File: src/rtl/alu_operand_sequencer.sv
// rtl/alu_operand_sequencer.sv - operand-fetch / write-back controller for the 4-bit ALU op units
//
// Purpose:
//   Holds a small register file. For each accepted operation it:
//     - fetches two registered operands onto Rd1/Rd2,
//     - raises exactly one unit enable for one cycle,
//     - captures the OR-combined unit result,
//     - writes that result back to the destination register.
//   This block is the initiator of the en/Rd1/Rd2/result interface; the op units respond.
//
// Optional feature (macro SEQ_PIPE_EN):
//   When defined, a start seen in WB chains directly into FETCH (3 cycles per op).
//   When undefined, WB always returns to IDLE (4 cycles per op).
//
// Ports:
//   clk       in   rising-edge clock
//   rst       in   asynchronous active-high reset
//   start     in   request one operation (ignored while busy)
//   op_sel    in   00 NOT, 01 AND, 10 OR, 11 ADD; selects the enable bit
//   rs1, rs2  in   source register addresses
//   rd        in   destination register address
//   ld_we     in   external register load strobe (honoured in IDLE only)
//   ld_addr   in   load address
//   ld_data   in   load data
//   Rd1, Rd2  out  registered operands to the ALU units
//   en_op     out  one-hot unit enable, valid in EXEC only
//   result    in   OR of all unit outputs
//   busy      out  high whenever the sequencer is not in IDLE
//   done      out  one-cycle pulse after write-back
//   dbg_addr  in   debug read address
//   dbg_data  out  combinational read of the register file

module alu_operand_sequencer #(
  parameter int DATA_W = 4,
  parameter int NREG   = 4,
  parameter int ADDR_W = 2,
  parameter int NOPS   = 4
) (
  input  logic              clk,
  input  logic              rst,
  input  logic              start,
  input  logic [1:0]        op_sel,
  input  logic [ADDR_W-1:0] rs1,
  input  logic [ADDR_W-1:0] rs2,
  input  logic [ADDR_W-1:0] rd,
  input  logic              ld_we,
  input  logic [ADDR_W-1:0] ld_addr,
  input  logic [DATA_W-1:0] ld_data,
  output logic [DATA_W-1:0] Rd1,
  output logic [DATA_W-1:0] Rd2,
  output logic [NOPS-1:0]   en_op,
  input  logic [DATA_W-1:0] result,
  output logic              busy,
  output logic              done,
  input  logic [ADDR_W-1:0] dbg_addr,
  output logic [DATA_W-1:0] dbg_data
);

`ifdef SEQ_PIPE_EN
  localparam bit PIPE_EN = 1'b1;
`else
  localparam bit PIPE_EN = 1'b0;
`endif

  typedef enum logic [1:0] {
    IDLE  = 2'd0,
    FETCH = 2'd1,
    EXEC  = 2'd2,
    WB    = 2'd3
  } state_t;

  state_t state;
  state_t state_nx;

  logic [DATA_W-1:0] regs [NREG];

  // Operation fields captured at acceptance; the live inputs are never used
  // after that, so they may change freely during the operation.
  logic [1:0]        op_q;
  logic [ADDR_W-1:0] rs1_q;
  logic [ADDR_W-1:0] rs2_q;
  logic [ADDR_W-1:0] rd_q;
  logic [DATA_W-1:0] res_q;

  logic accept;
  logic load_ok;

  // A new operation is taken in IDLE, or in WB when chaining is built in.
  assign accept  = start && ((state == IDLE) || (PIPE_EN && (state == WB)));
  assign load_ok = ld_we && (state == IDLE);

  assign busy     = (state != IDLE);
  assign dbg_data = regs[dbg_addr];

  // ---------------------------------------------------------------- FSM
  always_ff @(posedge clk or posedge rst) begin
    if (rst) begin
      state <= IDLE;
    end else begin
      state <= state_nx;
    end
  end

  always_comb begin
    state_nx = state;
    case (state)
      IDLE:    if (accept) state_nx = FETCH;
      FETCH:   state_nx = EXEC;
      EXEC:    state_nx = WB;
      WB:      state_nx = accept ? FETCH : IDLE;
      default: state_nx = IDLE;
    endcase
  end

  // ---------------------------------------------------------------- latched fields
  always_ff @(posedge clk or posedge rst) begin
    if (rst) begin
      op_q  <= '0;
      rs1_q <= '0;
      rs2_q <= '0;
      rd_q  <= '0;
    end else if (accept) begin
      op_q  <= op_sel;
      rs1_q <= rs1;
      rs2_q <= rs2;
      rd_q  <= rd;
    end
  end

  // ---------------------------------------------------------------- operand fetch / enable
  // Rd1/Rd2 only move in FETCH. en_op is loaded on the FETCH->EXEC edge and
  // cleared on the next edge, so it is high for exactly the EXEC cycle.
  always_ff @(posedge clk or posedge rst) begin
    if (rst) begin
      Rd1   <= '0;
      Rd2   <= '0;
      en_op <= '0;
    end else begin
      if (state == FETCH) begin
        Rd1   <= regs[rs1_q];
        Rd2   <= regs[rs2_q];
        en_op <= NOPS'(1) << op_q;
      end else begin
        en_op <= '0;
      end
    end
  end

  // ---------------------------------------------------------------- result capture
  // With no enable raised the result bus carries nothing meaningful.
  always_ff @(posedge clk or posedge rst) begin
    if (rst) begin
      res_q <= '0;
    end else if ((state == EXEC) && (en_op != '0)) begin
      res_q <= result;
    end
  end

  // ---------------------------------------------------------------- done pulse
  always_ff @(posedge clk or posedge rst) begin
    if (rst) begin
      done <= 1'b0;
    end else begin
      done <= (state == WB);
    end
  end

  // ---------------------------------------------------------------- register file
  // External loads only happen in IDLE and write-back only in WB, so the two
  // write ports never collide. A load on the accepting edge lands before the
  // following FETCH reads it; likewise a chained FETCH sees the WB write.
  always_ff @(posedge clk or posedge rst) begin
    if (rst) begin
      for (int i = 0; i < NREG; i++) begin
        regs[i] <= '0;
      end
    end else begin
      if (load_ok) begin
        regs[ld_addr] <= ld_data;
      end
      if (state == WB) begin
        regs[rd_q] <= res_q;
      end
    end
  end

endmodule

File: config.mk
export PLATFORM = ihp-sg13g2
export DESIGN_NAME = alu_operand_sequencer
export DESIGN_NICKNAME = d
export VERILOG_FILES = /design/src/rtl/alu_operand_sequencer.sv
export SDC_FILE = /design/constraint.sdc
export NUM_CORES = 1
export LEC_CHECK = 0
export BUFFER_PORTS_ARGS = -buffer_cell sg13g2_buf_2
export CAP_MARGIN = 20
export CORE_UTILIZATION = 35
export DETAILED_ROUTE_END_ITERATION = 6
export PLACE_DENSITY = 0.57
export SLEW_MARGIN = 5
export SYNTH_ARGS = -nofsm -noshare
export SYNTH_HDL_FRONTEND = slang
export SYNTH_SLANG_ARGS = --single-unit
export TNS_END_PERCENT = 10
File: constraint.sdc
create_clock -name clk -period 2.7 [get_ports clk]
set_clock_uncertainty 0.05 [all_clocks]
set_input_delay 0.135 -clock clk [delete_from_list [all_inputs] [get_ports clk]]
set_output_delay 0.135 -clock clk [all_outputs]
set_load 0.01 [all_outputs]
# Word level (Yosys, flattened, before mapping)
# Cells that the tools add are included.
# W data, S select, Z words.
dict set report word_totals {
  ff_bits 43
  input_bits 24
  output_inout_bits 18
  wordCells 60
}
dict set report op_classes {
  magnitude_cmp 7
  eq_ne 4
  shift 1
  mux 21
  bitwise 5
  reduce_logical 8
}
# cell count
set op_table {}
lappend op_table {{$mux W4} 9}
lappend op_table {{$bwmux W16} 2}
lappend op_table {{$mux W16} 2}
lappend op_table {{$bmux W4 S2} 3}
lappend op_table {{$demux W4 S2} 2}
lappend op_table {{$ge A3 B3 Y1 const B} 5}
lappend op_table {{$not A2 Y3} 5}
lappend op_table {{$pmux W2 S4} 1}
lappend op_table {{$lt A3 B1 Y1 const B} 2}
lappend op_table {{$logic_and A1 B1 Y1} 5}
lappend op_table {{$eq A2 B2 Y1 const B} 2}
lappend op_table {{$reduce_bool A4 Y1} 1}
lappend op_table {{$shl A1 B2 Y4 const A} 1}
lappend op_table {{$eq A2 B1 Y1 const B} 1}
lappend op_table {{$logic_not A2 Y1} 1}
lappend op_table {{$mux W2} 1}
lappend op_table {{$ne A2 B2 Y1 const B} 1}
lappend op_table {{$reduce_bool A2 Y1} 1}
lappend op_table {{$mux W1} 1}

# Logic depth before layout (Yosys ltp)
# Gate-level depths: netlist (run 1).
dict set report logic_depth {
  depth_word 9
  mapped_depth 5
}

# Least setup slack after synthesis (run 1)
# Ideal clock, no wire load.
dict set report synth_timing {
  path_type {reg2reg}
  from {register state[0]}
  to {register regs[15] (netlist name)}
  setup_time_ns 0.122
  t_arrival_ns 0.864
  required_ns 2.528
  slack_ns 1.664
  path_stages_with_launch 6
  synth_period_minus_slack_ns 1.036
  cell_sequence {dfrbpq_1 nor2_2 inv_2 nor4_2 mux2_1 mux2_1}
}
dict set report synth_between {
  elab_chain_len 5
  word_cells_on_any_way 6
  classes_between {eq/ne (1); mux (3); reduce/logical (2)}
}
# item line_no
set synth_rtl {}
lappend synth_rtl {{start: declaration} 72} ;# state_t state;
lappend synth_rtl {{start signal: assignment} 100} ;# state <= state_nx;
lappend synth_rtl {{$logic_not A2 Y1} 90} ;# assign load_ok = ld_we && (state == IDLE);
lappend synth_rtl {{$logic_and A1 B1 Y1} 90}
lappend synth_rtl {{$mux W16} 178} ;# if (load_ok) begin
lappend synth_rtl {{$bwmux W16} 182} ;# regs[rd_q] <= res_q;
lappend synth_rtl {{$mux W16 *} 181} ;# if (state == WB) begin
lappend synth_rtl {{end signal: indexed assignment} 179} ;# regs[ld_addr] <= ld_data;
lappend synth_rtl {{end signal: indexed assignment} 182}
lappend synth_rtl {{end: declaration} 75} ;# logic [DATA_W-1:0] regs [NREG];
# Every way passes the cells marked *; elsewhere a longest branch is shown, timed or not.
# A chain may end at the register's enable or synchronous reset.

# Final worst setup path (run 1)
dict set report layout_timing {
  from {register state[1]}
  to {register regs[15] (netlist name)}
}
# The elaborated chain is that of the path after synthesis.

==> flow_metrics.py, run 1 <==
metrics = {
    "status": {
        "status": "complete, no violations",
    },
    "logic_synthesis": {
        "synthesis.instances": 154,
        "synthesized_area_divided_by_synthesized_cell_count_um2": 24.6,
        "synthesis.yosys.warnings": 1,
        "synth-seq-cells": 43,
        "yosysSeqAreaShare": 0.556,
        "largest_cells_by_area_after_synthesis": "dfrbpq_1, mux2_1, mux4_1",
        "synthDominantAreaCellType": "dfrbpq_1",
        "yosys.cell_types.count": 19,
        "synth.cell_area_um2": 3790,
        "synth_fp_nets": 178,
        "yosysTopAreaCellShare": 0.556,
    },
    "route": {
        "routedWlPerCell_um": 29.8,
        "post-route-drc-count": 0,
        "detail_route.iter0.violations": 54,
        "postRouteAntennaNets": 0,
        "number_of_iterations_in_the_first_detailed_routing_pass": 4,
        "routed-via-count": 1309,
        "detailed_route_wire_length_mm": 6.29,
        "via_per_inst": 6.20,
    },
    "grt": {
        "grt_antenna_before_repair": 0,
        "grt_pass1_vias": 1422,
        "grt_usage": 0.0477,
        "grt_overflow_total": 0,
        "grt_max_degree": 9,
        "wire_length_of_the_first_global_routing_pass_mm": 9.81,
    },
    "floorplanning": {
        "dieWidth_um": 139,
        "core.rowCount": 27,
        "die-height_um": 139,
        "nWellTaps": 0,
        "top_level_ports": 42,
        "initial_utilization": 0.358,
        "fp.coreArea_um2": 10600,
        "dieArea_um2": 19300,
    },
    "worst_setup_path": {
        "timing.setup.critical_path_class": "reg2reg",
        "critical_path.n_buffers_inverters": 0,
        "critPathSlowestCell": "nor3_1",
        "cp-end-kind": "flip-flop",
        "worstSetupStartpointType": "flip-flop",
        "cp_data_required_time_ns": 2.77,
        "worst_path_largest_cell_delay_ns": 0.45,
        "worstPathMaxFanout": 7,
        "path_cells": "nand2_1 -> nor3_1 -> mux2_1",
        "cpLargestDelayFamily": "simple AND/OR/NAND/NOR gates",
        "worst_ep_arrival_time_ns": 1.28,
    },
    "clocking": {
        "numCtsBuffers": 9,
        "cts_resized": 0,
        "cts_tree": "done",
        "cts_root_buffer": "buf_4",
        "worstSkewPairLatency_ns": 0.23,
        "clk_pin_slew_worst_paths_ns": 0.05,
        "max-clock-path-buffers": 2,
        "cts_max_level": 3,
        "post_cts_hold_buffer_count": 0,
        "post_cts_setup_repair_bufs": 0,
        "numClockSinks": 43,
    },
    "pwr": {
        "power_density_nw_per_um2": 570,
        "max-vdd-ir-drop_uv": 3360,
        "leakagePower_nw": 413,
        "p_total_w": 0.00247,
    },
    "hold_path": {
        "holdCritPathClass": "in2reg",
    },
    "timing": {
        "report.final.slew_viol_count": 0,
        "rsz0062_at_grt": "no",
        "setup_viol": 0,
        "drv_fanout": 0,
        "period_minus_slack_ns": 1.21,
        "timing.max_slew.rel_slack": 0.782,
        "max_freq_mhz": 825,
        "tightestPinTransition_ns": 0.546,
        "min_period_over_period": 0.449,
        "report.final.hold_viol_count": 0,
        "setup_tns_ns": 0,
        "hold_ws_ns": 0.0424,
    },
    "final_layout": {
        "drive_above_1_share": 0.256,
        "layout.filler_cells": 642,
        "seq_area_um2": 2110,
        "antenna_cells_inserted": 0,
        "final_nets": 232,
        "multiInputGateArea_um2": 1590,
        "layout-area-overhead-vs-synth_pct": 14.4,
        "utilization": 0.410,
    },
    "flow_run": {
        "cap_violations": 0,
    },
    "placement": {
        "input_output_buffers": 41,
        "gpl.final_weighted_congestion": 0.476,
        "dp_hpwl_mm": 5.05,
    },
}
==> final timing paths <==
kind,endpoint,cells after the start,startpoint,slack [ns]
worst min-delay path,res_q[3],2,result[3],0.04
worst min register to register,en_op[1],1,op_q[1],0.23
min in group asynchronous,rs1_q[0],2,rst,0.08
max in group asynchronous,regs[3],5,rst,1.78
worst max register to register,regs[15],3,state[1],1.49
worst max-delay path,regs[15],3,state[1],1.49
==> synthesized netlist by cell type <==
cell and instances:
a21oi_1 7, a22oi_1 7, and3_1 1, buf_1 5
dfrbpq_1 43, inv_1 10, inv_2 1, mux2_1 38
mux4_1 12, nand2_1 4, nand2b_1 9, nand3_1 1
nand4_1 2, nor2_1 5, nor2_2 1, nor2b_1 1
nor3_1 4, nor4_1 1, nor4_2 2
==> kinds of logic after synthesis <==
| logic type | after synthesis | share of synthesized area |
|---|---|---|
| flip-flops | 43 | 0.556 |
| buffers and inverters | 16 | 0.0258 |
| AND/OR/NAND/NOR | 31 | 0.0794 |
| AO/OA/AOI/OAI | 14 | 0.0368 |
| multiplexers | 50 | 0.302 |
==> worst register-to-register path: cells and delay by family (launching register included) <==
kind | cells | stage delay (ns)
flops | 1 | 0.24
simple gates | 2 | 0.56
mux | 1 | 0.26
==> flip-flops by register name (all words and copies together) (netlist names) <==
register / cells
Rd1: 4
Rd2: 4
done: 1
en_op: 4
op_q: 2
rd_q: 2
regs: 16
res_q: 4
rs1_q: 2
rs2_q: 2
state: 2
==> final cells by class <==
cell class | instances | area share
Inverter | 11 | 0.0142
Multi-Input combinational cell | 95 | 0.366
Clock buffer | 9 | 0.0301
Clock inverter | 5 | 0.00628
Timing Repair Buffer | 48 | 0.0975
Sequential cell | 43 | 0.486
==> metal layers <==
| layer | global-route usage | wire (µm) | part of all wire | vias up |
|---|---|---|---|---|
| Metal1 | - | - | - | 727 |
| Metal2 | 0.119 | 3340 | 0.53 | 578 |
| Metal3 | 0.0768 | 2930 | 0.46 | 4 |
| Metal4 | 0 | 30 | 0.0048 | 0 |
| Metal5 | 0 | 0 | 0 | - |
==> per-stage QoR <==
| step | setup slack [ns] | instance area (µm²) | cells |
|---|---|---|---|
| after global routing | 1.40 | 4340 | 211 |
| after floorplan | 1.56 | 3790 | 154 |
| after global placement | 1.50 | 4180 | 197 |
| after CTS | 1.49 | 4340 | 211 |
| final | 1.49 | 4340 | 211 |
| after detailed placement | 1.49 | 4180 | 197 |
==> where the power goes <==
part / total, W / internal (W) / switching (W)
clock network: 0.000272 / 0.000128 / 0.000144
logic: 0.000719 / 0.000482 / 0.000237
registers: 0.00148 / 0.00129 / 0.000195
==> placed cells by master (no fill, tap or decap) <==
cell,synthesis,routed
dfrbpq_1,43,43
buf_2,0,41
mux2_1,38,38
inv_1,10,15
mux4_1,12,12
nand2b_1,9,9
buf_4,0,9
a21oi_1,7,7
a22oi_1,7,7
buf_1,5,7
nor2_1,5,5
nand2_1,4,4
nor3_1,4,4
nor4_2,2,2
nand4_1,2,2
nor2_2,1,1
inv_2,1,1
nor2b_1,1,1
and3_1,1,1
nand3_1,1,1
nor4_1,1,1
(Power assumes the default switching activity.)
==> run 2, diff against run 1 <==
Settings changed: PLACE_DENSITY 0.57 to 0.59.
Clock period 2.7 ns to 1.06 ns, I/O delays scaled along.
==> flow_metrics.py, run 2 (synthesis results as in run 1) <==
metrics = {
    "worst_setup_path": {
        "worstPathMaxFanout": 5,
        "reg2reg_from": "state[0]",
        "worstSetupStartpointType": "flip-flop",
        "rr_worst_depth": 6,
        "rr_endpoint": "regs[14]",
        "worst_path_largest_cell_delay_ns": 0.20,
        "critPathSlowestCell": "dfrbpq_2",
        "reg2reg_setup_slack_ns": 0.04,
        "worst_ep_arrival_time_ns": 1.07,
        "path_cells": "nor2_2 -> inv_2 -> nor4_2 -> buf_2 -> a21oi_1 -> a22oi_1",
        "cp_data_required_time_ns": 1.11,
        "timing.setup.critical_path_class": "reg2reg",
        "cp-end-kind": "flip-flop",
    },
    "timing": {
        "drv_fanout": 0,
        "tightestPinTransition_ns": 0.237,
        "rsz0062_at_grt": "yes",
        "setup_viol": 0,
        "report.final.hold_viol_count": 0,
        "hold_ws_ns": 0.0453,
        "min_period_over_period": 0.964,
        "period_minus_slack_ns": 1.02,
        "timing.max_slew.rel_slack": 0.906,
        "report.final.slew_viol_count": 0,
        "max_freq_mhz": 978,
    },
    "grt": {
        "grt_max_degree": 9,
        "grt_usage": 0.0503,
        "grt_overflow_total": 0,
        "grt_antenna_before_repair": 0,
        "grt_pass1_vias": 1625,
        "wire_length_of_the_first_global_routing_pass_mm": 10.4,
    },
    "clocking": {
        "max-clock-path-buffers": 2,
        "cts_max_level": 3,
        "cts_root_buffer": "buf_4",
        "clk_pin_slew_worst_paths_ns": 0.04,
        "numCtsBuffers": 9,
        "cts_tree": "done",
        "worstSkewPairLatency_ns": 0.23,
        "numClockSinks": 43,
    },
    "route": {
        "routed-via-count": 1408,
        "routedWlPerCell_um": 28.2,
        "post-route-drc-count": 0,
        "postRouteAntennaNets": 0,
        "detailroute.wirelength.metal4_um": 51,
        "via_per_inst": 5.82,
        "detail_route.iter0.violations": 91,
        "detailed_route_wire_length_mm": 6.84,
        "drt-metal2-wl_mm": 3.80,
        "wl_metal3_mm": 2.99,
        "number_of_iterations_in_the_first_detailed_routing_pass": 4,
    },
    "final_layout": {
        "final_nets": 263,
        "leading_cell_type_in_the_layout_fill_and_taps_excluded": "buf_2",
        "layout.filler_cells": 610,
        "antenna_cells_inserted": 0,
        "drive_above_1_share": 0.264,
        "largest_register_ff_count": 16,
        "layout-area-overhead-vs-synth_pct": 25.6,
        "fin_area_um2": 4760,
        "max_flop_register": "regs",
        "final_cell_mix": "buf_2, dfrbpq_1, mux2_1",
    },
    "placement": {
        "dpl_cell_area_um2": 4290,
        "dp_hpwl_mm": 5.17,
        "gpl.final_weighted_congestion": 0.471,
        "input_output_buffers": 41,
    },
    "pwr": {
        "max-vdd-ir-drop_uv": 9710,
        "leakagePower_nw": 396,
        "power_density_nw_per_um2": 1360,
    },
    "flow_run": {
        "cap_violations": 0,
    },
    "floorplanning": {
        "core.rowCount": 27,
        "fp.coreArea_um2": 10600,
        "nWellTaps": 0,
        "dieWidth_um": 139,
        "dieArea_um2": 19300,
        "top_level_ports": 42,
        "die-height_um": 139,
        "initial_utilization": 0.358,
    },
    "status": {
        "status": "complete, no violations",
    },
    "hold_path": {
        "holdCritPathClass": "in2async",
    },
}
[run 2: worst max-delay path by stage]
stage	start	end	slack, ns	cells after the start
global route	state[0]	regs[4]	-0.005	7
global placement	state[1]	regs[1]	0.06	5
floorplan	state[0]	regs[15]	0.02	5
CTS	state[1]	regs[10]	0.004	6
finish	state[0]	regs[14]	0.04	6
detailed placement	state[1]	regs[14]	0.03	6
[run 2: worst max-delay path, delay by kind of cell, from the launching register on]
family / cells / cell delay (ns)
AOI/OAI and AO/OA: 2 / 0.17
buffers and inverters: 2 / 0.21
and+or+nand+nor: 2 / 0.27
DFF: 1 / 0.20
[run 2: cell type report]
class                   instances  area, µm²  area share
repair buffers                 79        844       0.177
flip-flops and latches         43       2110       0.443
inverters                      11       63.5      0.0133
multi-input cells              95       1590       0.333
clock buffers                   9        131      0.0274
clock inverters                 5       27.2     0.00571
[run 2: report_power, final]
| part | total (W) | switching [W] | internal [W] |
|---|---|---|---|
| combinational | 0.00201 | 0.000663 | 0.00135 |
| sequential | 0.00378 | 0.000493 | 0.00328 |
| clock | 0.000684 | 0.000358 | 0.000326 |
[run 2: per-stage QoR]
stage | cells | power (W) | utilization | TNS, ns | setup WS [ns]
2_1_floorplan | 154 | 0.00510 | - | 0 | 0.0237
3_3_place_gp | 208 | 0.00573 | 0.406 | 0 | 0.0630
3_5_place_dp | 208 | 0.00575 | 0.406 | 0 | 0.0258
4_1_cts | 241 | 0.00652 | 0.448 | 0 | 0.00397
5_1_grt | 242 | 0.00683 | 0.450 | -0.00485 | -0.00485
6_report | 242 | 0.00647 | 0.450 | 0 | 0.0378
[run 2: routing by layer]
layer   track usage  part of all wire
Metal2        0.126              0.56
Metal3       0.0804              0.44
Metal4            0            0.0075
Metal5            0                 0
[run 2: what timing repair did]
| item | CTS | global route |
|---|---|---|
| hold endpoints to repair | 16 | 2 |
| resized for setup | 2 | 4 |
| setup buffers | 3 | 0 |
| pin swaps | 3 | 4 |
| hold buffers | 16 | 1 |
| endpoints found under the setup margin | 1 | 12 |
==> run 3, diff against run 2 <==
Settings changed: CORE_UTILIZATION 35 to 50, PLACE_DENSITY 0.59 to 0.79.
==> flow_metrics.py, run 3 (synthesis results as in run 1) <==
metrics = {
    "flow_run": {
        "cap_violations": 0,
    },
    "floorplanning": {
        "core.rowCount": 22,
        "nWellTaps": 0,
        "dieArea_um2": 14900,
        "initial_utilization": 0.528,
        "fp.coreArea_um2": 7190,
        "dieWidth_um": 122,
        "top_level_ports": 42,
        "die-height_um": 122,
    },
    "worst_setup_path": {
        "path_cells": "nor2_2 -> inv_2 -> nor4_2 -> buf_8 -> buf_1 -> nand2b_1 -> a22oi_1",
        "cp-end-kind": "flip-flop",
        "cp_data_required_time_ns": 1.11,
        "timing.setup.critical_path_class": "reg2reg",
        "worst_path_largest_cell_delay_ns": 0.20,
        "worstPathMaxFanout": 8,
        "critPathSlowestCell": "dfrbpq_2",
        "worst_ep_arrival_time_ns": 1.10,
        "worstSetupStartpointType": "flip-flop",
    },
    "timing": {
        "min_period_over_period": 0.990,
        "drv_fanout": 0,
        "max_freq_mhz": 953,
        "report.final.hold_viol_count": 0,
        "setup_viol": 0,
        "report.final.slew_viol_count": 0,
        "tightestPinTransition_ns": 0.265,
        "rsz0062_at_grt": "yes",
        "timing.max_slew.rel_slack": 0.894,
        "period_minus_slack_ns": 1.05,
        "setup_tns_ns": 0,
    },
    "final_layout": {
        "final_nets": 261,
        "fin_cells": 240,
        "leading_cell_type_in_the_layout_fill_and_taps_excluded": "buf_2",
        "max_flop_register": "regs",
        "multiInputGateArea_um2": 1590,
        "seq_area_um2": 2110,
        "antenna_cells_inserted": 0,
        "drive_above_1_share": 0.279,
        "layout.filler_cells": 316,
        "largest_register_ff_count": 16,
        "final_cell_mix": "buf_2, dfrbpq_1, mux2_1",
        "layout-area-overhead-vs-synth_pct": 24.6,
    },
    "clocking": {
        "cts_root_buffer": "buf_4",
        "worstSkewPairLatency_ns": 0.22,
        "numCtsBuffers": 9,
        "cts_tree": "done",
        "cts_max_level": 3,
        "max-clock-path-buffers": 2,
        "clk_pin_slew_worst_paths_ns": 0.05,
        "numClockSinks": 43,
    },
    "pwr": {
        "max-vdd-ir-drop_uv": 17900,
        "total_switching_power_w": 0.00158,
        "p_total_w": 0.00650,
        "leakagePower_nw": 192,
        "clockPowerShare": 0.106,
        "power_density_nw_per_um2": 1380,
        "switching_share": 0.243,
        "internal-power_w": 0.00492,
        "combinationalPowerShare": 0.309,
        "seqPwrFrac": 0.585,
    },
    "placement": {
        "placed_cells": 208,
        "gpl.final_weighted_congestion": 0.549,
        "input_output_buffers": 41,
        "dp_hpwl_mm": 5.44,
    },
    "route": {
        "detailed_route_wire_length_mm": 7.19,
        "postRouteAntennaNets": 0,
        "wl_metal3_mm": 2.96,
        "number_of_iterations_in_the_first_detailed_routing_pass": 4,
        "via_per_inst": 6.40,
        "drt-metal2-wl_mm": 4.04,
        "detail_route.iter0.violations": 41,
        "detailroute.wirelength.metal4_um": 185,
        "post-route-drc-count": 0,
        "routedWlPerCell_um": 29.9,
        "routed-via-count": 1537,
    },
    "grt": {
        "grt_overflow_total": 0,
        "wire_length_of_the_first_global_routing_pass_mm": 11.1,
        "grt_antenna_before_repair": 0,
        "grt_pass1_vias": 1571,
        "grt_max_degree": 9,
        "grt_usage": 0.0700,
    },
    "status": {
        "status": "complete, no violations",
    },
    "hold_path": {
        "holdCritPathClass": "in2reg",
    },
}
==> run 3: cell types whose count changed in the layout (fill, tap and decap cells not counted) <==
cell           previous run  this run
buf_2                    46        49
buf_8                     2         1
a21oi_2                   0         1
dlygate4sd3_1            17        15
buf_1                    14        12
a21oi_1                   7         6
==> run 3: critical path: cells and delay by family (launching register included) <==
family                 cells  cell delay (ns)
AND/OR/NAND/NOR            3             0.36
AO/OA/AOI/OAI              1             0.05
buffers and inverters      3             0.27
flip-flops                 1             0.20
==> run 3: repair_timing <==
action | CTS | global route
hold endpoints to repair | 13 | 2
hold buffers | 13 | 2
resized for setup | 0 | 6
endpoints found under the setup margin | 0 | 21
setup buffers | 0 | 3
==> run 3: final cells by class <==
| cell class | instances | area share |
|---|---|---|
| clock buffers | 9 | 0.0276 |
| clock inverters | 5 | 0.00576 |
| inverters | 11 | 0.0134 |
| multi-input cells | 95 | 0.337 |
| flip-flops and latches | 43 | 0.447 |
| repair buffers | 77 | 0.169 |
==> run 3: through the flow <==
step	setup WS, ns	util	instance area [µm²]	hold slack [ns]
after floorplan	0.0237	-	3790	0.111
after global placement	0.0698	0.596	4290	0.194
after detailed placement	0.0411	0.596	4290	0.195
after CTS	0.0306	0.648	4660	0.000857
after global routing	-0.0300	0.658	4720	0.0120
final	0.0102	0.658	4720	0.0185
==> run 3: final timing paths <==
check                           start  endpoint  slack [ns]  cells past startpoint
min                        ld_data[3]   regs[7]        0.02                      3
min in group asynchronous         rst  regs[13]        0.03                      2
max in group asynchronous         rst  res_q[3]        0.59                      4
min reg2reg                   op_q[1]  en_op[1]        0.24                      1
max                          state[1]   regs[5]        0.01                      7
max reg2reg                  state[1]   regs[5]        0.01                      7
==> run 3: per-layer routing <==
metal	part of all wire	vias to the layer above	GRT usage
Metal3	0.41	37	0.104
Metal2	0.56	716	0.186
Metal5	0	-	0
Metal4	0.026	0	0
Metal1	-	784	-
==> run 3: power groups by stage <==
| stage | clock network, W | registers [W] | logic, W |
|---|---|---|---|
| 6_report | 0.000689 | 0.00380 | 0.00201 |
| 5_1_grt | 0.000778 | 0.00388 | 0.00217 |
| 4_1_cts | 0.000706 | 0.00380 | 0.00199 |
| 3_5_place_dp | 0 | 0.00383 | 0.00194 |
| 3_3_place_gp | 0 | 0.00377 | 0.00188 |
| 2_1_floorplan | 0 | 0.00365 | 0.00145 |
